===== src/rtl/mem_line_mover.sv =====
// rtl/mem_line_mover.sv - line-granular memmove engine driving the shared data memory line port
module mem_line_mover #(
    parameter int ADDR_W     = 9,
    parameter int WORD_W     = 32,
    parameter int LINE_WORDS = 16,
    parameter int CNT_W      = 6
) (
    input  logic                         clk,
    input  logic                         rst,
    input  logic                         start,
    input  logic [ADDR_W-1:0]            src_addr,
    input  logic [ADDR_W-1:0]            dst_addr,
    input  logic [CNT_W-1:0]             line_count,
    output logic                         busy,
    output logic                         done,
    output logic                         error,
    output logic [ADDR_W-1:0]            mem_address,
    output logic [LINE_WORDS*WORD_W-1:0] mem_data_to_write,
    output logic                         mem_write_enable,
    input  logic [LINE_WORDS*WORD_W-1:0] mem_data_from_memory
);

    localparam int LSH   = $clog2(LINE_WORDS);
    // Wide enough that base + span never wraps for any address/count combination.
    localparam int EXT_W = ((ADDR_W > CNT_W + LSH) ? ADDR_W : CNT_W + LSH) + 1;
    localparam logic [EXT_W-1:0]  MEM_WORDS = EXT_W'(1) << ADDR_W;
    localparam logic [ADDR_W-1:0] STEP      = ADDR_W'(LINE_WORDS);

    typedef enum logic [2:0] {S_IDLE, S_CHECK, S_READ, S_WRITE, S_FIN} state_t;

    state_t                         state_q, state_d;
    logic [ADDR_W-1:0]              src_q, src_d;
    logic [ADDR_W-1:0]              dst_q, dst_d;
    logic [CNT_W-1:0]               cnt_q, cnt_d;
    logic                           desc_q, desc_d;
    logic                           busy_q, busy_d;
    logic                           done_q, done_d;
    logic                           error_q, error_d;
    logic                           we_q, we_d;
    logic [ADDR_W-1:0]              addr_q, addr_d;
    logic [LINE_WORDS*WORD_W-1:0]   line_q, line_d;

    logic [EXT_W-1:0]               span, src_end, dst_end;
    logic [ADDR_W-1:0]              last_off, nxt_src, nxt_dst;

    assign span     = EXT_W'(cnt_q) << LSH;
    assign src_end  = EXT_W'(src_q) + span;
    assign dst_end  = EXT_W'(dst_q) + span;
    assign last_off = ADDR_W'(cnt_q - CNT_W'(1)) << LSH;
    assign nxt_src  = desc_q ? src_q - STEP : src_q + STEP;
    assign nxt_dst  = desc_q ? dst_q - STEP : dst_q + STEP;

    always_comb begin
        state_d = state_q;
        src_d   = src_q;
        dst_d   = dst_q;
        cnt_d   = cnt_q;
        desc_d  = desc_q;
        busy_d  = busy_q;
        done_d  = 1'b0;
        error_d = 1'b0;
        we_d    = 1'b0;
        addr_d  = addr_q;
        line_d  = line_q;
        case (state_q)
            S_IDLE: begin
                busy_d = 1'b0;
                if (start) begin
                    src_d   = src_addr;
                    dst_d   = dst_addr;
                    cnt_d   = line_count;
                    busy_d  = 1'b1;
                    state_d = S_CHECK;
                end
            end
            S_CHECK: begin
                if (cnt_q == '0) begin
                    busy_d  = 1'b0;
                    state_d = S_FIN;
                end else if (src_end > MEM_WORDS || dst_end > MEM_WORDS) begin
                    error_d = 1'b1;
                    busy_d  = 1'b0;
                    state_d = S_IDLE;
                end else begin
                    // Copying toward higher addresses must start from the top line so overlap is safe.
                    desc_d = dst_q > src_q;
                    if (dst_q > src_q) begin
                        src_d = src_q + last_off;
                        dst_d = dst_q + last_off;
                    end
                    addr_d  = src_d;
                    state_d = S_READ;
                end
            end
            S_READ: begin
                line_d  = mem_data_from_memory;
                addr_d  = dst_q;
                we_d    = 1'b1;
                state_d = S_WRITE;
            end
            S_WRITE: begin
                src_d = nxt_src;
                dst_d = nxt_dst;
                cnt_d = cnt_q - CNT_W'(1);
                if (cnt_q == CNT_W'(1)) begin
                    busy_d  = 1'b0;
                    state_d = S_FIN;
                end else begin
                    addr_d  = nxt_src;
                    state_d = S_READ;
                end
            end
            S_FIN: begin
                done_d  = 1'b1;
                state_d = S_IDLE;
            end
            default: state_d = S_IDLE;
        endcase
    end

    always_ff @(posedge clk) begin
        if (rst) begin
            state_q <= S_IDLE;
            src_q   <= '0;
            dst_q   <= '0;
            cnt_q   <= '0;
            desc_q  <= 1'b0;
            busy_q  <= 1'b0;
            done_q  <= 1'b0;
            error_q <= 1'b0;
            we_q    <= 1'b0;
            addr_q  <= '0;
            line_q  <= '0;
        end else begin
            state_q <= state_d;
            src_q   <= src_d;
            dst_q   <= dst_d;
            cnt_q   <= cnt_d;
            desc_q  <= desc_d;
            busy_q  <= busy_d;
            done_q  <= done_d;
            error_q <= error_d;
            we_q    <= we_d;
            addr_q  <= addr_d;
            line_q  <= line_d;
        end
    end

    assign busy              = busy_q;
    assign done              = done_q;
    assign error             = error_q;
    assign mem_write_enable  = we_q;
    assign mem_address       = addr_q;
    assign mem_data_to_write = line_q;

endmodule


===== config.mk =====
export PLATFORM = ihp-sg13g2
export DESIGN_NAME = mem_line_mover
export DESIGN_NICKNAME = d
export VERILOG_FILES = /design/src/rtl/mem_line_mover.sv
export SDC_FILE = /design/constraint.sdc
export NUM_CORES = 1
export LEC_CHECK = 0
export BUFFER_PORTS_ARGS = -buffer_cell sg13g2_buf_2
export CORE_AREA = 18 18 346 349
export DETAILED_ROUTE_END_ITERATION = 12
export DIE_AREA = 0 0 364 367
export HOLD_SLACK_MARGIN = 0.1
export PLACE_DENSITY = 0.69
export SLEW_MARGIN = 20
export SYNTH_ARGS = -nofsm -noshare
export SYNTH_HDL_FRONTEND = slang
export SYNTH_SLANG_ARGS = --single-unit
export TNS_END_PERCENT = 1

===== constraint.sdc =====
create_clock -name clk -period 5.1 [get_ports clk]
set_clock_uncertainty 0.1 [all_clocks]
set_input_delay 0.765 -clock clk [delete_from_list [all_inputs] [get_ports clk]]
set_output_delay 0.765 -clock clk [all_outputs]
set_load 0.03 [all_outputs]

===== ihp-sg13g2_excerpts/config.mk =====
# Excerpt of ihp-sg13g2/config.mk
# A value set with ?= is a default, which the design's own settings replace.
export DONT_USE_CELLS += \
sg13g2_lgcp_1 \
sg13g2_sighold \
sg13g2_slgcp_1 \
sg13g2_dfrbp_2
export IO_PLACER_V ?= Metal2
export IO_PLACER_H ?= Metal3
export MIN_ROUTING_LAYER    ?= Metal2
export MAX_ROUTING_LAYER    ?= Metal5

===== ihp-sg13g2_excerpts/tech.lef =====
# Excerpt of ihp-sg13g2/lef/sg13g2_tech.lef
LAYER Metal2
  TYPE ROUTING ;
  DIRECTION VERTICAL ;
  PITCH 0.48 ;
  WIDTH 0.20 ;
END Metal2
LAYER Metal3
  TYPE ROUTING ;
  DIRECTION HORIZONTAL ;
  PITCH 0.42 ;
  WIDTH 0.20 ;
END Metal3
LAYER Metal4
  TYPE ROUTING ;
  DIRECTION VERTICAL ;
  PITCH 0.48 ;
  WIDTH 0.20 ;
END Metal4
LAYER Metal5
  TYPE ROUTING ;
  DIRECTION HORIZONTAL ;
  PITCH 0.42 ;
  WIDTH 0.20 ;
END Metal5
# Excerpt of ihp-sg13g2/lef/sg13g2_stdcell.lef
SITE CoreSite
  CLASS CORE ;
  SIZE 0.48 BY 3.78 ;
END CoreSite

===== ihp-sg13g2_excerpts/setRC.tcl =====
# Excerpt of ihp-sg13g2/setRC.tcl
# Resistance in kohm and capacitance in pF, per um of wire. Final timing uses extracted values instead.
set_layer_rc -layer Metal2 -resistance 2.53519E-03 -capacitance 1.69121E-04
set_layer_rc -layer Metal3 -resistance 1.54329E-03 -capacitance 1.82832E-04
set_layer_rc -layer Metal4 -resistance 6.31424E-04 -capacitance 1.66454E-04
set_layer_rc -layer Metal5 -resistance 6.84051E-04 -capacitance 8.57431E-05
set_wire_rc -signal -resistance 2.07259E-03 -capacitance 1.73072E-04
set_wire_rc -clock -resistance 2.48603E-03 -capacitance 1.44812E-04

===== ihp-sg13g2_excerpts/cells.lib =====
/* An excerpt, not the whole library; the values are those that the flow read. It holds, for a
   selection of cell families, the type with the most instances after synthesis of the first run.
   Some cells of the worst setup path after layout of the first run are included. Delay tables are
   given for some arcs of that path, cut to the rows and columns near its slews and loads. Where
   several tables fit an arc's edges, the slowest sets its delay; tables that set no delay on this
   path are left out. Further tables are examples, with their first few index points only.
   Everything else is left out. */
/* ihp-sg13g2/lib/sg13g2_stdcell_typ_1p20V_25C.lib */
library (sg13g2_stdcell_typ_1p20V_25C) {
  delay_model : table_lookup;
  capacitive_load_unit (1,pf);
  leakage_power_unit : "1pW";
  time_unit : "1ns";
  voltage_unit : "1V";
  nom_temperature : 25;
  nom_voltage : 1.2;
  operating_conditions (sg13g2_stdcell_typ_1p20V_25C) {
    process : 1;
    temperature : 25;
    voltage : 1.2;
  }
  lu_table_template (TIMING_DELAY_7x7ds1) {
    variable_1 : input_net_transition;
    variable_2 : total_output_net_capacitance;
  }
  power_lut_template (passive_POWER_7x1ds1) {
    variable_1 : input_transition_time;
  }
  cell (sg13g2_a21oi_1) {
    area : 9.072;
    cell_leakage_power : 114.477;
    pin (Y) {
      direction : "output";
      function : "!((A1*A2)+B1)";
    }
    pin (A1) {
      direction : "input";
      capacitance : 0.00301392;
      rise_capacitance : 0.00298592;
      fall_capacitance : 0.00304192;
    }
    pin (A2) {
      direction : "input";
      capacitance : 0.00304949;
      rise_capacitance : 0.00309582;
      fall_capacitance : 0.00300316;
    }
    pin (B1) {
      direction : "input";
      capacitance : 0.00287829;
      rise_capacitance : 0.0029488;
      fall_capacitance : 0.00280779;
    }
  }
  cell (sg13g2_a221oi_1) {
    area : 14.5152;
    pin (Y) {
      direction : "output";
      function : "!((A1*A2)+(B1*B2)+C1)";
      timing () {
        related_pin : "B1";
        timing_sense : negative_unate;
        timing_type : combinational;
        when : "(A1 * !A2 * B2 * !C1)";
        cell_fall (TIMING_DELAY_7x7ds1) {
          index_1 ("0.0966, 0.174, 0.3294, 0.6408");
          index_2 ("0.001, 0.0234");
          values ( \
            "0.0772352, 0.182867", \
            "0.0973099, 0.22022", \
            "0.125271, 0.279726", \
            "0.164035, 0.369101" \
          );
        }
      }
    }
    pin (A1) {
      direction : "input";
      capacitance : 0.00296655;
      rise_capacitance : 0.00294125;
      fall_capacitance : 0.00299185;
    }
    pin (A2) {
      direction : "input";
      capacitance : 0.00300247;
      rise_capacitance : 0.00305076;
      fall_capacitance : 0.00295419;
    }
    pin (B1) {
      direction : "input";
      capacitance : 0.00292453;
      rise_capacitance : 0.00291621;
      fall_capacitance : 0.00293285;
    }
    pin (B2) {
      direction : "input";
      capacitance : 0.00302059;
      rise_capacitance : 0.00308525;
      fall_capacitance : 0.00295594;
    }
    pin (C1) {
      direction : "input";
      capacitance : 0.0028559;
      rise_capacitance : 0.00293337;
      fall_capacitance : 0.00277843;
    }
  }
  cell (sg13g2_and4_1) {
    area : 14.5152;
    pin (X) {
      direction : "output";
      function : "(A*B*C*D)";
      timing () {
        related_pin : "A";
        timing_sense : positive_unate;
        timing_type : combinational;
        cell_rise (TIMING_DELAY_7x7ds1) {
          index_1 ("0.0186, 0.0966");
          index_2 ("0.001, 0.0234, 0.039");
          values ( \
            "0.113783, 0.19665, 0.242218", \
            "0.14386, 0.227413, 0.2729" \
          );
        }
      }
    }
    pin (A) {
      direction : "input";
      capacitance : 0.00236977;
      rise_capacitance : 0.0023564;
      fall_capacitance : 0.00238314;
    }
    pin (B) {
      direction : "input";
      capacitance : 0.00249579;
      rise_capacitance : 0.00253026;
      fall_capacitance : 0.00246131;
    }
    pin (C) {
      direction : "input";
      capacitance : 0.00249119;
      rise_capacitance : 0.00253497;
      fall_capacitance : 0.00244741;
    }
    pin (D) {
      direction : "input";
      capacitance : 0.00249915;
      rise_capacitance : 0.00255237;
      fall_capacitance : 0.00244592;
    }
  }
  cell (sg13g2_dfrbpq_1) {
    area : 48.9888;
    cell_leakage_power : 510.516;
    pin (Q) {
      direction : "output";
      function : "IQ";
      timing () {
        related_pin : "CLK";
        timing_sense : non_unate;
        timing_type : rising_edge;
        cell_rise (TIMING_DELAY_7x7ds1) {
          index_1 ("0.0186, 0.0966, 0.174");
          index_2 ("0.0234, 0.039");
          values ( \
            "0.221556, 0.264872", \
            "0.259702, 0.303134", \
            "0.28525, 0.328671" \
          );
        }
      }
    }
    pin (CLK) {
      direction : "input";
      capacitance : 0.00276968;
      rise_capacitance : 0.00296935;
      fall_capacitance : 0.00253673;
      internal_power () {
        rise_power (passive_POWER_7x1ds1) {
          index_1 ("0.0186, 0.0966");
          values ( \
            "0.0110468, 0.0106605" \
          );
        }
      }
    }
    pin (D) {
      direction : "input";
      capacitance : 0.00141962;
      rise_capacitance : 0.00140953;
      fall_capacitance : 0.00142972;
    }
    pin (RESET_B) {
      direction : "input";
      capacitance : 0.00508666;
      rise_capacitance : 0.00509659;
      fall_capacitance : 0.00507838;
    }
    ff (IQ,IQN) {
      clear : "RESET_B'";
      clocked_on : "CLK";
      next_state : "D";
    }
  }
  cell (sg13g2_nand2_1) {
    area : 7.2576;
    cell_leakage_power : 81.2456;
    pin (Y) {
      direction : "output";
      function : "!(A*B)";
    }
    pin (A) {
      direction : "input";
      capacitance : 0.00288593;
      rise_capacitance : 0.00292764;
      fall_capacitance : 0.00284422;
    }
    pin (B) {
      direction : "input";
      capacitance : 0.00297812;
      rise_capacitance : 0.00309603;
      fall_capacitance : 0.0028602;
    }
  }
  cell (sg13g2_nor4_1) {
    area : 10.8864;
    pin (Y) {
      direction : "output";
      function : "!(A+B+C+D)";
      timing () {
        related_pin : "A";
        timing_sense : negative_unate;
        timing_type : combinational;
        cell_rise (TIMING_DELAY_7x7ds1) {
          index_1 ("0.0966, 0.174");
          index_2 ("0.001, 0.0234, 0.039");
          values ( \
            "0.141161, 0.408673, 0.592505", \
            "0.158012, 0.427982, 0.612178" \
          );
        }
      }
    }
    pin (A) {
      direction : "input";
      capacitance : 0.00298675;
      rise_capacitance : 0.0029524;
      fall_capacitance : 0.00302109;
    }
    pin (B) {
      direction : "input";
      capacitance : 0.003003;
      rise_capacitance : 0.00299387;
      fall_capacitance : 0.00301212;
    }
    pin (C) {
      direction : "input";
      capacitance : 0.00297233;
      rise_capacitance : 0.00298617;
      fall_capacitance : 0.00295848;
    }
    pin (D) {
      direction : "input";
      capacitance : 0.00283259;
      rise_capacitance : 0.00292446;
      fall_capacitance : 0.00274073;
    }
  }
  cell (sg13g2_o21ai_1) {
    area : 9.072;
    pin (Y) {
      direction : "output";
      function : "!((A1+A2)*B1)";
      timing () {
        related_pin : "A1";
        timing_sense : negative_unate;
        timing_type : combinational;
        cell_rise (TIMING_DELAY_7x7ds1) {
          index_1 ("0.0966, 0.174, 0.3294");
          index_2 ("0.001, 0.0234");
          values ( \
            "0.0953483, 0.256032", \
            "0.113884, 0.283765", \
            "0.14018, 0.334521" \
          );
        }
      }
    }
    pin (A1) {
      direction : "input";
      capacitance : 0.00337155;
      rise_capacitance : 0.00346418;
      fall_capacitance : 0.00327892;
    }
    pin (A2) {
      direction : "input";
      capacitance : 0.0033406;
      rise_capacitance : 0.00352754;
      fall_capacitance : 0.00315366;
    }
    pin (B1) {
      direction : "input";
      capacitance : 0.00320963;
      rise_capacitance : 0.00329962;
      fall_capacitance : 0.00311964;
    }
  }
}

* Word level (Yosys, flattened, before mapping)
Cells that the tools add are included.
** Word-level totals
- Bits in registers :: 553
- Input bits :: 539
- Output and inout bits :: 525
- Word-level logic and storage cells :: 81
** Operators by class
- Add/subtract/negate cells :: 10
- $lt $le $gt $ge :: 3
- Equality and inequality tests :: 12
- Mux-type cells :: 29
- Bitwise operators :: 3
- Reductions and logical operators :: 13
** Operators by type and width (number)
- 2-to-1 mux 9 bit :: 11
- case mux 9 bit (3 select lines) :: 3
- adder 9 x 10 -> 11 bit :: 2
- > comparator 11 x 10 -> 1 bit (second input constant) :: 2
- adder 9 x 5 -> 9 bit (second input constant) :: 2
- adder 9 bit :: 2
- subtractor 9 x 5 -> 9 bit (second input constant) :: 2
- inequality test 2 bit (second input constant) :: 6
- case mux 3 bit (4 select lines) :: 1
- case mux 6 bit (2 select lines) :: 1
- > comparator 9 bit :: 1
- 2-to-1 mux 3 bit :: 3
- AND reduction 4 bit :: 2
- 2-to-1 mux 1 bit :: 7
- equality test 3 x 2 -> 1 bit (second input constant) :: 2
- equality test 6 x 1 -> 1 bit (second input constant) :: 1
- zero test 6 bit :: 1
- 2-to-1 mux 6 bit :: 1
- AND reduction 3 bit :: 2
- nonzero test 3 bit :: 2
- subtractor 6 x 1 -> 6 bit (second input constant) :: 1
- AND reduction 5 bit :: 1
- subtractor 5 x 1 -> 5 bit (second input constant) :: 1
- equality test 3 x 1 -> 1 bit (second input constant) :: 1
- 10 further kinds :: 12

* Depth between registers and ports, before layout
Gate-level depths: netlist of the first run.
- Word-level depth :: 6
- Gate-level depth with buffers :: 15
- Depth with buffers taken out :: 9

* Worst setup path before layout of the first run
OpenSTA, ideal clock, no wires.
- Kind :: flip-flop to flip-flop
- Start point :: reg cnt_q[0]
- End point :: reg addr_q[4] (netlist: mem_address[4])
- Library setup time :: 0.124 ns
- Arrival :: 1.618 ns
- Required time :: 4.876 ns
- Setup slack :: 3.257 ns
- Stages on the path, launching flop included :: 15
- Path buffers :: 5
- Clock period less this slack :: 1.843 ns
- Path through :: dfrbpq_1 > buf_16 > a22oi_1 > buf_4 > o21ai_1 > buf_4 > a221oi_1 > nor4_1 > a21o_1 > and4_1 > buf_8 > o21ai_1 > buf_8 > or3_1 > a21oi_2
** On the way
- Word-level cells in the longest chain between the ends :: 6
- Elaborated cells between the ends (all ways) :: 17
- Classes of those cells :: add/sub (4); order compare (2); eq/ne (4); mux (4); reduce/logical (3)
** Ends and longest elaborated chain
- start, declared :: RTL line 34 : logic [CNT_W-1:0] cnt_q, cnt_d;
- start signal, assigned :: RTL line 138 : cnt_q <= cnt_d;
- subtractor 5 x 1 -> 5 bit :: RTL line 49 : assign last_off = ADDR_W'(cnt_q - CNT_W'(1)) << LSH;
- adder 9 bit :: RTL line 88 : src_d = src_q + last_off;
- 2-to-1 mux 9 bit :: RTL line 87 : if (dst_q > src_q) begin
- 2-to-1 mux 9 bit :: RTL line 80 : end else if (src_end > MEM_WORDS || dst_end > MEM_WORDS) begin
- 2-to-1 mux 9 bit :: RTL line 77 : if (cnt_q == '0) begin
- case mux 9 bit (3 select lines) :: RTL line 65 : case (state_q)
- end signal, assigned :: RTL line 144 : addr_q <= addr_d;
- end, declared :: RTL line 40 : logic [ADDR_W-1:0] addr_q, addr_d;
Parallel ways exist; a longest one is shown, timed or not. The select of a mux whose other input is x is not followed.
A chain may end at the register's enable or synchronous reset.

* Final worst setup path of the first run
- Start point :: reg cnt_q[0]
- End point :: reg dst_q[5]
** On the way
- Word-level cells in the longest chain between the ends :: 6
- Elaborated cells between the ends (all ways) :: 15
- Classes of those cells :: add/sub (4); order compare (2); eq/ne (2); mux (4); reduce/logical (3)
** Ends and longest elaborated chain
- subtractor 5 x 1 -> 5 bit :: RTL line 49
- adder 9 bit :: RTL line 89 : dst_d = dst_q + last_off;
- 2-to-1 mux 9 bit :: RTL line 87
- 2-to-1 mux 9 bit :: RTL line 80
- 2-to-1 mux 9 bit :: RTL line 77
- case mux 9 bit (3 select lines) :: RTL line 65
- end signal, assigned :: RTL line 137 : dst_q <= dst_d;
- end, declared :: RTL line 33 : logic [ADDR_W-1:0] dst_q, dst_d;
Parallel ways exist; a longest one is shown, timed or not. The select of a mux whose other input is x is not followed.

* Use of the excerpt's cells after synthesis of the first run
** Cells by type
- nand2_1 :: number 1064, area 7722.1 um^2
- a21oi_1 :: number 554, area 5025.9 um^2
- dfrbpq_1 :: number 553, area 27090.8 um^2
- o21ai_1 :: number 41, area 372.0 um^2
- a221oi_1 :: number 19, area 275.8 um^2
- nor4_1 :: number 12, area 130.6 um^2
- and4_1 :: number 3, area 43.5 um^2
- other types (29) :: number 497, area 4711.5 um^2
- total :: number 2743, area 45372.2 um^2

* Slew, load and delay along the final worst setup path of the first run
With extracted wires. A load is pins plus wire; the timer also models wire resistance, so a delay can differ from the table's value at that load.
** Start of the path
- Kind :: flip-flop to flip-flop
- Launch clock arrival :: 0.3320 ns
** Arc by arc
- dfrbpq_1 :: pins CLK to Q, edges rise to rise, input wire delay 0.0000 ns, slew at the input 0.0240 ns, fanout 7, load capacitance 0.0343 pF, arc delay 0.2540 ns, output arrival 0.5860 ns
- buf_1 :: pins A to X, edges rise to rise, input wire delay 0.0006 ns, slew at the input 0.1442 ns, fanout 8, load capacitance 0.0413 pF, arc delay 0.2122 ns, output arrival 0.7988 ns
- buf_1 :: pins A to X, edges rise to rise, input wire delay 0.0003 ns, slew at the input 0.1737 ns, fanout 6, load capacitance 0.0254 pF, arc delay 0.1759 ns, output arrival 0.9750 ns
- a22oi_1 :: pins A2 to Y, edges rise to fall, input wire delay 0.0004 ns, slew at the input 0.1102 ns, fanout 4, load capacitance 0.0162 pF, arc delay 0.1529 ns, output arrival 1.1284 ns
- o21ai_1 :: pins A1 to Y, edges fall to rise, input wire delay 0.0002 ns, slew at the input 0.1404 ns, fanout 5, load capacitance 0.0188 pF, arc delay 0.2376 ns, output arrival 1.3662 ns
- a221oi_1 :: pins B1 to Y, edges rise to fall, input wire delay 0.0002 ns, slew at the input 0.2177 ns, fanout 1, load capacitance 0.0049 pF, arc delay 0.1282 ns, output arrival 1.4946 ns
- nor4_1 :: pins A to Y, edges fall to rise, input wire delay 0.0000 ns, slew at the input 0.1044 ns, fanout 1, load capacitance 0.0038 pF, arc delay 0.1764 ns, output arrival 1.6711 ns
- a21o_1 :: pins A2 to X, edges rise to rise, input wire delay 0.0000 ns, slew at the input 0.1274 ns, fanout 2, load capacitance 0.0072 pF, arc delay 0.1473 ns, output arrival 1.8184 ns
- and4_1 :: pins A to X, edges rise to rise, input wire delay 0.0001 ns, slew at the input 0.0454 ns, fanout 2, load capacitance 0.0122 pF, arc delay 0.1656 ns, output arrival 1.9841 ns
- buf_1 :: pins A to X, edges rise to rise, input wire delay 0.0003 ns, slew at the input 0.0727 ns, fanout 8, load capacitance 0.0469 pF, arc delay 0.2039 ns, output arrival 2.1883 ns
- a21oi_2 :: pins A1 to Y, edges rise to fall, input wire delay 0.0008 ns, slew at the input 0.1959 ns, fanout 2, load capacitance 0.0103 pF, arc delay 0.1117 ns, output arrival 2.3008 ns
- buf_1 :: pins A to X, edges fall to fall, input wire delay 0.0001 ns, slew at the input 0.0760 ns, fanout 8, load capacitance 0.0354 pF, arc delay 0.1596 ns, output arrival 2.4605 ns
- or3_1 :: pins B to X, edges fall to fall, input wire delay 0.0006 ns, slew at the input 0.1152 ns, fanout 1, load capacitance 0.0039 pF, arc delay 0.1711 ns, output arrival 2.6322 ns
- a21oi_1 :: pins A2 to Y, edges fall to rise, input wire delay 0.0000 ns, slew at the input 0.0370 ns, fanout 1, load capacitance 0.0028 pF, arc delay 0.0720 ns, output arrival 2.7042 ns
** End of the path
- Arrival :: 2.7043 ns
- Required time :: 5.2045 ns
- Setup slack :: 2.5002 ns

==> summary.log, run 1 <==
[worst_setup_path] signal arrival time at the worst endpoint 2.70 ns
[timing] final setup fails 0
[power] part of the total power dissipated in the clock network 0.376
[floorplan] floorplan die area 0.134 mm2
[timing] worst slew slack as a fraction of its limit 0.861
[synthesis] multiplexer share of the synthesized area 0.00320
[timing] achievable clock frequency 385 MHz
[power] peak ir drop on the vdd network 9.83 mV
[run] max-capacitance violation count 0
[cts] clock buffer count from CTS 87
[worst_setup_path] Worst path max stage delay 0.25 ns
[global_route] GRT Overall Usage 0.136
[finish] Area Growth Syn to Fin 40.0%
[power] portion of total power attributed to sequential cells 0.549
[cts] H-tree levels 4
[synthesis] Synth cell types 36
[worst_setup_path] data required time of the critical path 5.20 ns
[power] total net switching power 1.95 mW
[routing] post-detailed-routing wire length 145 mm
[cts] TritonCTS Sinks 553
[worst_setup_path] cell family contributing the most delay on the critical path compound AO/OA/AOI/OAI gates
[timing] Final Slew Violations 0
[worst_hold_path] worst hold path type flip-flop to flip-flop
[routing] routed length per placed instance 32.2 um
[worst_setup_path] category of the worst setup path capture point flip-flop
[finish] Final nets 5038
[timing] max-fanout violation count 1
[synthesis] post-synthesis compound-gate area fraction 0.133
[global_route] total gr overflow 0
[floorplan] tap cells 0
[timing] period utilization 0.510
[floorplan] Vert. Die Dim 367 um
[floorplan] placeable core region 0.108 mm2
[routing] via/cell ratio 5.46
[status] result of the run finished with violations
[synthesis] Syn Area/Cell 16.5 um2
[synthesis] post-synthesis sequential area ratio 0.597
[routing] ANT nets after route 0
[timing] minimum setup slack in the final design 2.50 ns
[status] failing checks max-fanout violations
[routing] detailed-routed wire length on Metal3 66.9 mm
[worst_setup_path] critical-path cell list buf_1 > buf_1 > a22oi_1 > o21ai_1 > a221oi_1 > nor4_1 > a21o_1 > and4_1 > buf_1 > a21oi_2 > buf_1 > or3_1 > a21oi_1
[worst_setup_path] Worst setup SP type flip-flop
[global_route] number of antenna violations at the first check in global routing 0
[routing] detailed-route via count 24600
[finish] final cell utilization of the core 0.590
[floorplan] I/O pin cnt 1064
[routing] Metal2 routed wirelength after detailed routing 70.5 mm
[cts] worst skew pair latency 0.34 ns
[timing] Total Neg Setup Slack 0 ns
[floorplan] initial cell density of the core 0.421
[finish] final antenna diode count 0
[power] leakage dissipation 3110 nW
[power] power density normalized to cell area 174 mW/mm2
[floorplan] die outline width 364 um
[power] combinational share of power 0.076
[timing] Tmin final 2.60 ns
[routing] detailed-routing iteration count for the pre-antenna-repair pass 7
[cts] Reg clk slew, reported paths 0.02 ns
[timing] actual transition at the worst max-transition pin 0.350 ns
[synthesis] dominant register cell in the synthesized netlist sg13g2_dfrbpq_1
[synthesis] count of state elements after synthesis 553
[worst_setup_path] slowest cell on the critical path sg13g2_dfrbpq_1
[timing] final hold viol count 0
[placed_design] worst setup slack before clock tree synthesis 2.53 ns
[cts] clock tree from TritonCTS built
[cts] clk buf depth 3
[routing] drt drc 0
[cts] cell at the root of the clock tree sg13g2_buf_16
[worst_setup_path] Crit Path Max Fanout 8
[floorplan] number of cell rows 87
[finish] Final Instance Area 0.0635 mm2
[global_route] maximum number of pins on one net before global-route repair 17
[synthesis] warning count from the yosys run 1
[power] internal power contribution 9.12 mW
[synthesis] fraction of synthesized cell area in xor and xnor cells 0.00736
[placed_design] placed cell areas 0.0591 mm2
[placed_design] Detail Placement HPWL 124 mm
[worst_setup_path] critical path's most frequent cell sg13g2_buf_1
[routing] detailed-routed wire length on Metal4 7.19 mm
[synthesis] largest area contributor in the synthesized netlist sg13g2_dfrbpq_1
[routing] top routing layer used Metal5
[synthesis] number of cells produced by synthesis 2743
[synthesis] biggest area contributors in the synthesized netlist sg13g2_dfrbpq_1 60%, sg13g2_nand2_1 17%, sg13g2_a21oi_1 11%, sg13g2_buf_1 3.2%, sg13g2_o21ai_1 0.82%
[placed_design] input/output buffers 1063
[synthesis] cell area after synthesis 0.0454 mm2
[power] Switching Fraction 0.176
[worst_setup_path] count of buffering cells on the critical path with inverters included 4
[placed_design] global placement routability congestion 0.644
[finish] proportion of layout cells with a drive suffix above 1 0.260
[synthesis] largest family of logic cells by synthesized area simple AND/OR/NAND/NOR gates
[cts] number of instances resized during post-cts repair 0
[synthesis] simple-gate portion of the synthesized area 0.210
[global_route] first-pass GRT wire length 201 mm
[timing] RSZ-0062 raised after global routing false
[global_route] vias in the first global route 24700
[synthesis] area fraction of the dominant cell type after synthesis 0.597
[cts] post-CTS setup buffers 0
[worst_setup_path] worst setup path class flip-flop to flip-flop
[routing] initial detailed-routing violation count 1601
[cts] quantity of hold-fixing buffers added after cts 0
worst register-to-register path, stage by stage (launching register included):
cell             delay [ns]
sg13g2_dfrbpq_1        0.25
sg13g2_buf_1           0.21
sg13g2_buf_1           0.18
sg13g2_a22oi_1         0.15
sg13g2_o21ai_1         0.24
sg13g2_a221oi_1        0.13
sg13g2_nor4_1          0.18
sg13g2_a21o_1          0.15
sg13g2_and4_1          0.17
sg13g2_buf_1           0.20
sg13g2_a21oi_2         0.11
sg13g2_buf_1           0.16
sg13g2_or3_1           0.17
sg13g2_a21oi_1         0.07
Yosys cell counts, types with 4 or more instances:
master           number
sg13g2_a21o_1        13
sg13g2_a21oi_1      554
sg13g2_a221oi_1      19
sg13g2_a22oi_1       14
sg13g2_and2_1        10
sg13g2_and3_1         9
sg13g2_buf_1        203
sg13g2_buf_2         25
sg13g2_buf_4          9
sg13g2_buf_8         10
sg13g2_dfrbpq_1     553
sg13g2_inv_1         12
sg13g2_mux2_1         8
sg13g2_nand2_1     1064
sg13g2_nand2b_1       8
sg13g2_nand3_1       25
sg13g2_nand3b_1       4
sg13g2_nand4_1        7
sg13g2_nor2_1        47
sg13g2_nor2b_1       20
sg13g2_nor3_1        15
sg13g2_nor4_1        12
sg13g2_o21ai_1       41
sg13g2_or2_1         13
sg13g2_or3_1          6
sg13g2_xnor2_1       15
sg13g2_xor2_1         8
state kept, by name, indices dropped and copies added (netlist names), 3 cells and up:
name	count
cnt_q	6
mem_data_to_write	512
src_q	9
dst_q	9
state_q	3
mem_address	9
final cells by class:
class	instances	area, um2
Clock inverter	1	5.44
Multi-Input combinational cell	1927	16000
Tie cell	553	4010
Sequential cell	553	27100
Clock buffer	98	4450
Inverter	13	72.6
Timing Repair Buffer	1364	11800
Fill cell	5895	44200
routing by layer:
metal / vias to the layer above / global-route usage
Metal1: 12400 / -
Metal2: 11500 / 0.320
Metal3: 708 / 0.224
Metal4: 12 / 0.00717
Metal5: - / 0.00153
final timing paths:
kind / from / cells after the start / to / slack, ns
max: cnt_q[0]$_SDFFE_PP0P_ / 13 / dst_q[5]$_SDFFE_PP0P_ / 2.50
min: mem_data_to_write[155]$_SDFFE_PP0P_ / 2 / mem_data_to_write[155]$_SDFFE_PP0P_ / 0.19
max reg2reg: cnt_q[0]$_SDFFE_PP0P_ / 13 / dst_q[5]$_SDFFE_PP0P_ / 2.50
min reg2reg: mem_data_to_write[155]$_SDFFE_PP0P_ / 2 / mem_data_to_write[155]$_SDFFE_PP0P_ / 0.19
through the flow:
step / hold WS (ns) / std cells / total power, mW
final: 0.194 / 4509 / 11.1
after CTS: 0.196 / 4509 / 11.1
after floorplan: 0.181 / 3295 / 6.61
after global placement: 0.185 / 4410 / 6.94
after global routing: 0.204 / 4509 / 11.3
after detailed placement: 0.188 / 4410 / 6.94
layout by cell type (no fill, tap or decap):
cell type | synthesis | final
sg13g2_nand2_1 | 1064 | 1064
sg13g2_buf_2 | 25 | 1064
sg13g2_a21oi_1 | 554 | 554
sg13g2_dfrbpq_1 | 553 | 553
sg13g2_tiehi | 1 | 553
sg13g2_buf_1 | 203 | 300
sg13g2_buf_16 | 2 | 98
sg13g2_nor2_1 | 47 | 47
sg13g2_o21ai_1 | 41 | 41
sg13g2_nand3_1 | 25 | 25
sg13g2_nor2b_1 | 20 | 20
sg13g2_a221oi_1 | 19 | 19
sg13g2_xnor2_1 | 15 | 15
sg13g2_nor3_1 | 15 | 15
sg13g2_a22oi_1 | 14 | 14
sg13g2_or2_1 | 13 | 13
sg13g2_inv_1 | 12 | 13
sg13g2_a21o_1 | 13 | 13
sg13g2_nor4_1 | 12 | 12
sg13g2_and2_1 | 10 | 10
sg13g2_and3_1 | 9 | 9
sg13g2_nand2b_1 | 8 | 8
sg13g2_xor2_1 | 8 | 8
sg13g2_mux2_1 | 8 | 8
sg13g2_nand4_1 | 7 | 7
sg13g2_or3_1 | 6 | 6
sg13g2_nand3b_1 | 4 | 4
sg13g2_and4_1 | 3 | 3
sg13g2_nor3_2 | 3 | 3
sg13g2_nor4_2 | 3 | 3
sg13g2_nor2_2 | 2 | 2
sg13g2_or4_1 | 2 | 2
sg13g2_a21oi_2 | 2 | 2
sg13g2_inv_2 | 1 | 1
kinds of logic (layout without fill, tap and decap cells):
family,count (synthesis),count (layout)
AND/OR/NAND/NOR,1253,1253
AO/OA/AOI/OAI,643,643
flip-flops,553,553
buffers and inverters,262,1476
XOR/XNOR,23,23
multiplexers,8,8
other,1,553
power by group through the flow:
| stage | clock [mW] | combinational [mW] | sequential, mW |
|---|---|---|---|
| after global routing | 4.33 | 0.913 | 6.08 |
| after detailed placement | 0 | 0.822 | 6.12 |
| after CTS | 4.17 | 0.826 | 6.07 |
| final | 4.16 | 0.839 | 6.07 |
| after global placement | 0 | 0.819 | 6.12 |
| after floorplan | 0 | 0.429 | 6.18 |
No activity file was read; power rests on OpenSTA's default activity.
==> inputs of run 2 (changes only) <==
- ABC_AREA: unset -> 1
- PLACE_DENSITY: 0.69 -> 0.68
- clock period: 5.1 -> 2.7 ns (I/O delays scaled with it)
==> run 2 against run 1 <==
Net effect: the run still ends with max-fanout violations unresolved; global-route usage is 1.0 points higher; synthesized area is 1.8% lower; cell count is 12% higher; combinational power grew to 9.0 times the previous value; total power grew to 2.7 times the previous value; final area is 13% higher; largest power group unchanged.
==> summary.log, run 2 <==
[finish] leading cell type in the layout, fill and taps excluded sg13g2_buf_2
[worst_setup_path] Crit Path Max Fanout 8
[timing] final hold viol count 0
[routing] detailed-routed wire length on Metal4 14.0 mm
[worst_setup_path] Worst setup SP type flip-flop
[synthesis] fraction of synthesized cell area in xor and xnor cells 0.00847
[worst_setup_path] data required time of the critical path 2.77 ns
[cts] clock tree from TritonCTS built
[cts] quantity of hold-fixing buffers added after cts 431
[power] peak ir drop on the vdd network 8.94 mV
[worst_setup_path] critical-path cell list inv_1 > nand2_1 > nor2_1 > buf_8 > buf_2 > buf_1 > buf_1 > buf_1 > o21ai_1 > a21oi_1
[routing] routed length per placed instance 32.6 um
[routing] via/cell ratio 5.63
[timing] final setup fails 0
[timing] actual transition at the worst max-transition pin 0.389 ns
[timing] Final Slew Violations 0
[worst_setup_path] slowest cell on the critical path sg13g2_nor2_1
[worst_setup_path] critical path's most frequent cell sg13g2_buf_1
[global_route] GRT Overall Usage 0.146
[finish] proportion of layout cells with a drive suffix above 1 0.244
[global_route] total gr overflow 0
[worst_setup_path] Worst path max stage delay 0.31 ns
[routing] detailed-routing iteration count for the pre-antenna-repair pass 5
[finish] Final nets 5571
[power] power density normalized to cell area 416 mW/mm2
[worst_setup_path] count of buffering cells on the critical path with inverters included 6
[cts] Reg clk slew, reported paths 0.03 ns
[finish] commonest cells after routing, fill and taps aside 1083 x sg13g2_buf_2, 560 x sg13g2_a21oi_1, 553 x sg13g2_inv_1, 553 x sg13g2_dfrbpq_1, 553 x sg13g2_tiehi
[worst_setup_path] r2r setup slk 0.52 ns
[worst_setup_path] cell family contributing the most delay on the critical path buffers and inverters
[finish] sequential standard cell area 0.0271 mm2
[routing] post-detailed-routing wire length 165 mm
[floorplan] Vert. Die Dim 367 um
[timing] RSZ-0062 raised after global routing false
[finish] Area Growth Syn to Fin 61.0%
[synthesis] biggest area contributors in the synthesized netlist sg13g2_dfrbpq_1 61%, sg13g2_a21oi_1 11%, sg13g2_o21ai_1 11%, sg13g2_inv_1 6.7%, sg13g2_buf_1 2.9%
[synthesis] multiplexer share of the synthesized area 0
[routing] initial detailed-routing violation count 2236
[power] leakage dissipation 2910 nW
[floorplan] I/O pin cnt 1064
[routing] ANT nets after route 0
[synthesis] dominant register cell in the synthesized netlist sg13g2_dfrbpq_1
[cts] clock buffer count from CTS 87
[synthesis] largest family of logic cells by synthesized area compound AO/OA/AOI/OAI gates
[synthesis] post-synthesis compound-gate area fraction 0.228
[timing] worst slew slack as a fraction of its limit 0.845
[global_route] number of antenna violations at the first check in global routing 5
[synthesis] cell area after synthesis 0.0445 mm2
[global_route] first-pass GRT wire length 217 mm
[routing] detailed-route via count 28400
[cts] worst skew pair latency 0.35 ns
[synthesis] simple-gate portion of the synthesized area 0.0461
[timing] achievable clock frequency 458 MHz
[finish] number of inserted filler cells in the final layout 4845
[cts] TritonCTS Sinks 553
[cts] number of instances resized during post-cts repair 0
[global_route] global routing usage on Metal3 0.227
[global_route] grt peak-use layer Metal2
[placed_design] global placement routability congestion 0.665
[global_route] GRT Metal4 Usage 0.0113
[floorplan] floorplan die area 0.134 mm2
[synthesis] area fraction of the dominant cell type after synthesis 0.608
[timing] Tmin final 2.18 ns
[timing] max-fanout violation count 1
[synthesis] warning count from the yosys run 1
[synthesis] most frequently used cell type in the post-synthesis netlist sg13g2_a21oi_1
[placed_design] Detail Placement HPWL 120 mm
[floorplan] initial cell density of the core 0.414
[timing] final hold slack 0.151 ns
[cts] cell at the root of the clock tree sg13g2_buf_16
[worst_setup_path] worst setup path class flip-flop to flip-flop
[cts] H-tree levels 4
[synthesis] Syn Area/Cell 16.4 um2
[routing] drt drc 0
[cts] clk buf depth 3
[global_route] maximum number of pins on one net before global-route repair 17
[timing] Total Neg Setup Slack 0 ns
[status] result of the run finished with violations
[routing] Metal2 routed wirelength after detailed routing 80.5 mm
[global_route] vias in the first global route 26600
[routing] detailed-routed wire length on Metal3 69.5 mm
[timing] period utilization 0.809
[synthesis] largest area contributor in the synthesized netlist sg13g2_dfrbpq_1
[floorplan] die outline width 364 um
[finish] max FFs per register 512
[placed_design] input/output buffers 1063
[synthesis] post-synthesis sequential area ratio 0.608
[synthesis] most common library cells after synthesis 560 x sg13g2_a21oi_1, 553 x sg13g2_dfrbpq_1, 552 x sg13g2_inv_1
[run] max-capacitance violation count 0
[status] failing checks max-fanout violations
[floorplan] number of cell rows 87
[synthesis] count of state elements after synthesis 553
[global_route] Metal2 track demand over resource in global routing 0.358
[floorplan] tap cells 0
[placed_design] worst setup slack before clock tree synthesis 0.649 ns
[worst_setup_path] signal arrival time at the worst endpoint 2.26 ns
[synthesis] number of cells produced by synthesis 2718
[finish] area used by multi-input combinational logic 0.0126 mm2
[worst_hold_path] worst hold path type input pin to flip-flop
[floorplan] placeable core region 0.108 mm2
[cts] post-CTS setup buffers 0
[synthesis] Synth cell types 28
[timing] minimum setup slack in the final design 0.516 ns
[worst_setup_path] category of the worst setup path capture point flip-flop
[run 2: cell count changes after synthesis, moves of 9 or more]
cell,delta
sg13g2_o21ai_1,+506
sg13g2_a21o_1,-13
sg13g2_inv_1,+540
sg13g2_nor3_1,-9
sg13g2_a221oi_1,-17
sg13g2_or2_1,-13
sg13g2_and3_1,-9
sg13g2_nand2_1,-959
sg13g2_nand2_2,+23
sg13g2_buf_1,-22
[run 2: worst min-delay path, delay by kind of cell]
kind	cells	cell delay (ns)
compound gates	1	0.05
buf+inv	2	0.09
[run 2: through the flow]
| step | instance area [um2] | utilization | power, mW | std cells |
|---|---|---|---|---|
| 3_3_place_gp | 58900 | 0.547 | 21.1 | 4432 |
| 6_report | 71700 | 0.666 | 29.9 | 5043 |
| 2_1_floorplan | 48500 | - | 18.4 | 3270 |
| 5_1_grt | 71700 | 0.666 | 30.8 | 5043 |
| 4_1_cts | 70400 | 0.654 | 29.5 | 4964 |
| 3_5_place_dp | 58900 | 0.548 | 21.2 | 4434 |
[run 2: path summary, 6_finish.rpt]
path / startpoint / endpoint / depth (start not counted)
worst min register to register: state_q[2]$_SDFFE_PP0P_ / state_q[0]$_SDFFE_PP0P_ / 1
worst min-delay path: mem_data_from_memory[502] / mem_data_to_write[502]$_SDFFE_PP0P_ / 3
worst max-delay path: state_q[2]$_SDFFE_PP0P_ / mem_data_to_write[475]$_SDFFE_PP0P_ / 10
worst max register to register: state_q[2]$_SDFFE_PP0P_ / mem_data_to_write[475]$_SDFFE_PP0P_ / 10
[run 2: where the power goes]
| group | total, mW | switching [mW] | internal [mW] |
|---|---|---|---|
| combinational | 7.59 | 4.87 | 2.72 |
| clock | 7.91 | 2.64 | 5.27 |
| sequential | 14.4 | 0.805 | 13.6 |
| total | 29.9 | 8.31 | 21.6 |
[run 2: kinds of logic (layout without fill, tap and decap cells)]
family / count (synthesis) / after routing
and+or+nand+nor: 248 / 248
AOI/OAI and AO/OA: 1116 / 1116
xor gates and xnor gates: 26 / 26
other: 1 / 554
buffers and inverters: 774 / 2546
DFF: 553 / 553
[run 2: per-layer routing]
metal   up-vias  part of all wire
Metal1    13300                 -
Metal2    13400              0.49
Metal5        -            0.0037
Metal3     1635              0.42
Metal4       48             0.085
[run 2: final cells by class]
cell class,instances,area share
Clock buffer,98,0.0620
Clock inverter,1,0.0000759
Tie cell,553,0.0560
Inverter,558,0.0427
Sequential cell,553,0.378
Timing Repair Buffer,1889,0.286
Antenna cell,1,0.0000759
Multi-Input combinational cell,1390,0.175
==> inputs of run 3 (changes only) <==
- CORE_AREA: 18 18 346 349 -> 18 18 344 347
- DIE_AREA: 0 0 364 367 -> 0 0 362 365
- PLACE_DENSITY: 0.68 -> 0.72
- clock period: 2.7 -> 2 ns (I/O delays scaled with it)
==> run 3 against run 2 <==
Net effect: the run still ends with max-fanout violations unresolved; sequential share of layout area down 0.16 points; first-iteration DRC count up 32%; critical endpoint is now dst_q[8]$_SDFFE_PP0P_; sequential power up 35%; global-route usage up 2.4 points; non-clock buffer count up 27.
==> summary.log, run 3 (synthesized netlist as in run 2, its figures left out) <==
[routing] Metal2 routed wirelength after detailed routing 78.8 mm
[global_route] GRT Metal4 Usage 0.0267
[worst_setup_path] reg-to-reg critical path startpoint cnt_q[1]$_SDFFE_PP0P_
[global_route] Metal2 track demand over resource in global routing 0.396
[global_route] vias in the first global route 28800
[timing] final setup fails 0
[timing] RSZ-0062 raised after global routing true
[routing] routed length per placed instance 35.2 um
[finish] non-filler cells in the finished layout 5070
[worst_setup_path] r2r setup slk 0.1 ns
[timing] period utilization 0.950
[timing] final hold viol count 0
[routing] detailed-routing iteration count for the pre-antenna-repair pass 5
[status] failing checks max-fanout violations
[finish] leading cell type in the layout, fill and taps excluded sg13g2_buf_2
[worst_hold_path] Hold Path End cnt_q[1]$_SDFFE_PP0P_
[global_route] global routing usage on Metal3 0.266
[worst_hold_path] worst hold path type input pin to flip-flop
[floorplan] die outline width 362 um
[global_route] grt peak-use layer Metal2
[worst_setup_path] critical-path cell list buf_1 > nor2_2 > nand3_1 > xnor2_1 > nand2_1 > nand2_1 > nand2_1 > nand2_1 > xnor2_1 > xor2_1 > a21oi_1 > nand2_2 > nor2b_1
[cts] Reg clk slew, reported paths 0.02 ns
[placed_design] input/output buffers 1063
[cts] cell at the root of the clock tree sg13g2_buf_16
[timing] worst slew slack as a fraction of its limit 0.866
[power] Switching Fraction 0.285
[timing] Total Neg Setup Slack 0 ns
[floorplan] I/O pin cnt 1064
[routing] post-detailed-routing wire length 179 mm
[routing] detailed-routed wire length on Metal4 18.3 mm
[placed_design] placed insts 4444
[finish] proportion of layout cells with a drive suffix above 1 0.244
[worst_setup_path] critical path's most frequent cell sg13g2_nand2_1
[worst_setup_path] Worst path max stage delay 0.25 ns
[cts] clock buffer count from CTS 87
[worst_setup_path] cell family contributing the most delay on the critical path simple AND/OR/NAND/NOR gates
[worst_setup_path] slowest cell on the critical path sg13g2_nand3_1
[worst_hold_path] hold path startpoint line_count[1]
[timing] Tmin final 1.90 ns
[finish] commonest cells after routing, fill and taps aside 1092 x sg13g2_buf_2, 560 x sg13g2_a21oi_1, 553 x sg13g2_inv_1, 553 x sg13g2_dfrbpq_1, 553 x sg13g2_tiehi
[floorplan] initial cell density of the core 0.421
[worst_setup_path] worst reg2reg path depth 13
[routing] drt drc 0
[routing] via/cell ratio 5.83
[floorplan] placeable core region 0.106 mm2
[worst_setup_path] Worst setup SP type flip-flop
[floorplan] number of cell rows 86
[power] Power, Total 40.7 mW
[placed_design] worst setup slack before clock tree synthesis 0.186 ns
[routing] detailed-routed wire length on Metal3 78.9 mm
[power] portion of total power attributed to sequential cells 0.478
[placed_design] Detail Placement HPWL 124 mm
[global_route] total gr overflow 0
[global_route] maximum number of pins on one net before global-route repair 17
[global_route] GRT Overall Usage 0.170
[cts] clock tree from TritonCTS built
[finish] Final nets 5598
[worst_setup_path] category of the worst setup path capture point flip-flop
[floorplan] floorplan die area 0.132 mm2
[timing] achievable clock frequency 526 MHz
[power] peak ir drop on the vdd network 15.8 mV
[worst_setup_path] worst reg2reg path endpoint dst_q[8]$_SDFFE_PP0P_
[global_route] number of antenna violations at the first check in global routing 5
[cts] worst skew pair latency 0.33 ns
[power] combinational share of power 0.258
[floorplan] tap cells 0
[power] power density normalized to cell area 565 mW/mm2
[cts] TritonCTS Sinks 553
[worst_setup_path] Crit Path Max Fanout 6
[timing] minimum setup slack in the final design 0.0997 ns
[placed_design] global placement routability congestion 0.695
[power] total net switching power 11.6 mW
[worst_setup_path] worst setup path class flip-flop to flip-flop
[cts] clk buf depth 3
[run] max-capacitance violation count 0
[timing] actual transition at the worst max-transition pin 0.335 ns
[timing] Final Slew Violations 0
[worst_setup_path] count of buffering cells on the critical path with inverters included 1
[routing] ANT nets after route 0
[cts] H-tree levels 4
[routing] initial detailed-routing violation count 2945
[timing] max-fanout violation count 1
[global_route] first-pass GRT wire length 248 mm
[finish] max FFs per register 512
[status] result of the run finished with violations
[worst_setup_path] data required time of the critical path 2.12 ns
[power] leakage dissipation 2840 nW
[worst_setup_path] signal arrival time at the worst endpoint 2.02 ns
[timing] final hold slack 0.170 ns
[floorplan] Vert. Die Dim 365 um
[power] part of the total power dissipated in the clock network 0.264
[power] internal power contribution 29.1 mW
[routing] detailed-route via count 29600
[worst_hold_path] Worst Hold Depth 5
[finish] Area Growth Syn to Fin 61.7%
-- run 3: changes by cell type in the layout (fill, tap and decap cells not counted), sizes merged --
| cell | delta |
|---|---|
| buf | +10 |
| dlygate4sd3 | +17 |
-- run 3: tightest hold or removal path, stage by stage --
cell and delay (ns):
sg13g2_buf_2 0.06, sg13g2_nand2_1 0.05, sg13g2_o21ai_1 0.06, sg13g2_nand2b_1 0.04, sg13g2_a21oi_1 0.06
-- run 3: power by group through the flow --
stage,Sequential [mW],Combinational [mW],Clock (mW)
global placement,19.4,9.15,0
global route,19.6,11.1,11.1
detailed placement,19.4,9.27,0
finish,19.5,10.5,10.7
floorplan,21.1,3.77,0
CTS,19.3,10.0,10.6
-- run 3: timing repair --
item / CTS / global route
hold buffers: 526 / 0
gates resized for setup: 0 / 4
endpoints found under the hold margin: 529 / 0
setup buffers: 0 / 0
setup endpoints to repair: 0 / 11
-- run 3: per-layer routing --
| metal | up-vias | share of wire |
|---|---|---|
| Metal2 | 13800 | 0.44 |
| Metal3 | 2182 | 0.44 |
| Metal5 | - | 0.015 |
| Metal4 | 165 | 0.10 |
| Metal1 | 13400 | - |
-- run 3: metrics by stage --
step / utilization / cell area [um2]
after floorplan: - / 48500
after global placement: 0.557 / 59000
after detailed placement: 0.557 / 59000
after CTS: 0.681 / 72000
after global routing: 0.681 / 72000
final: 0.681 / 72000
-- run 3: worst max-delay path by stage --
stage,cells after the start,to,startpoint
finish,13,dst_q[8]$_SDFFE_PP0P_,cnt_q[1]$_SDFFE_PP0P_
global route,13,dst_q[8]$_SDFFE_PP0P_,cnt_q[1]$_SDFFE_PP0P_
CTS,13,dst_q[4]$_SDFFE_PP0P_,cnt_q[0]$_SDFFE_PP0P_
detailed placement,13,dst_q[5]$_SDFFE_PP0P_,cnt_q[0]$_SDFFE_PP0P_
global placement,13,mem_address[8]$_SDFFE_PP0P_,cnt_q[1]$_SDFFE_PP0P_
floorplan,15,dst_q[5]$_SDFFE_PP0P_,cnt_q[0]$_SDFFE_PP0P_
-- run 3: final cells by class --
cell class	instances	area, um2
Sequential cell	553	27100
Antenna cell	1	5.44
Inverter	558	3060
Clock inverter	1	5.44
Timing Repair Buffer	1916	20800
Tie cell	553	4010
Clock buffer	98	4450
Multi-Input combinational cell	1390	12600
Fill cell	4390	33800
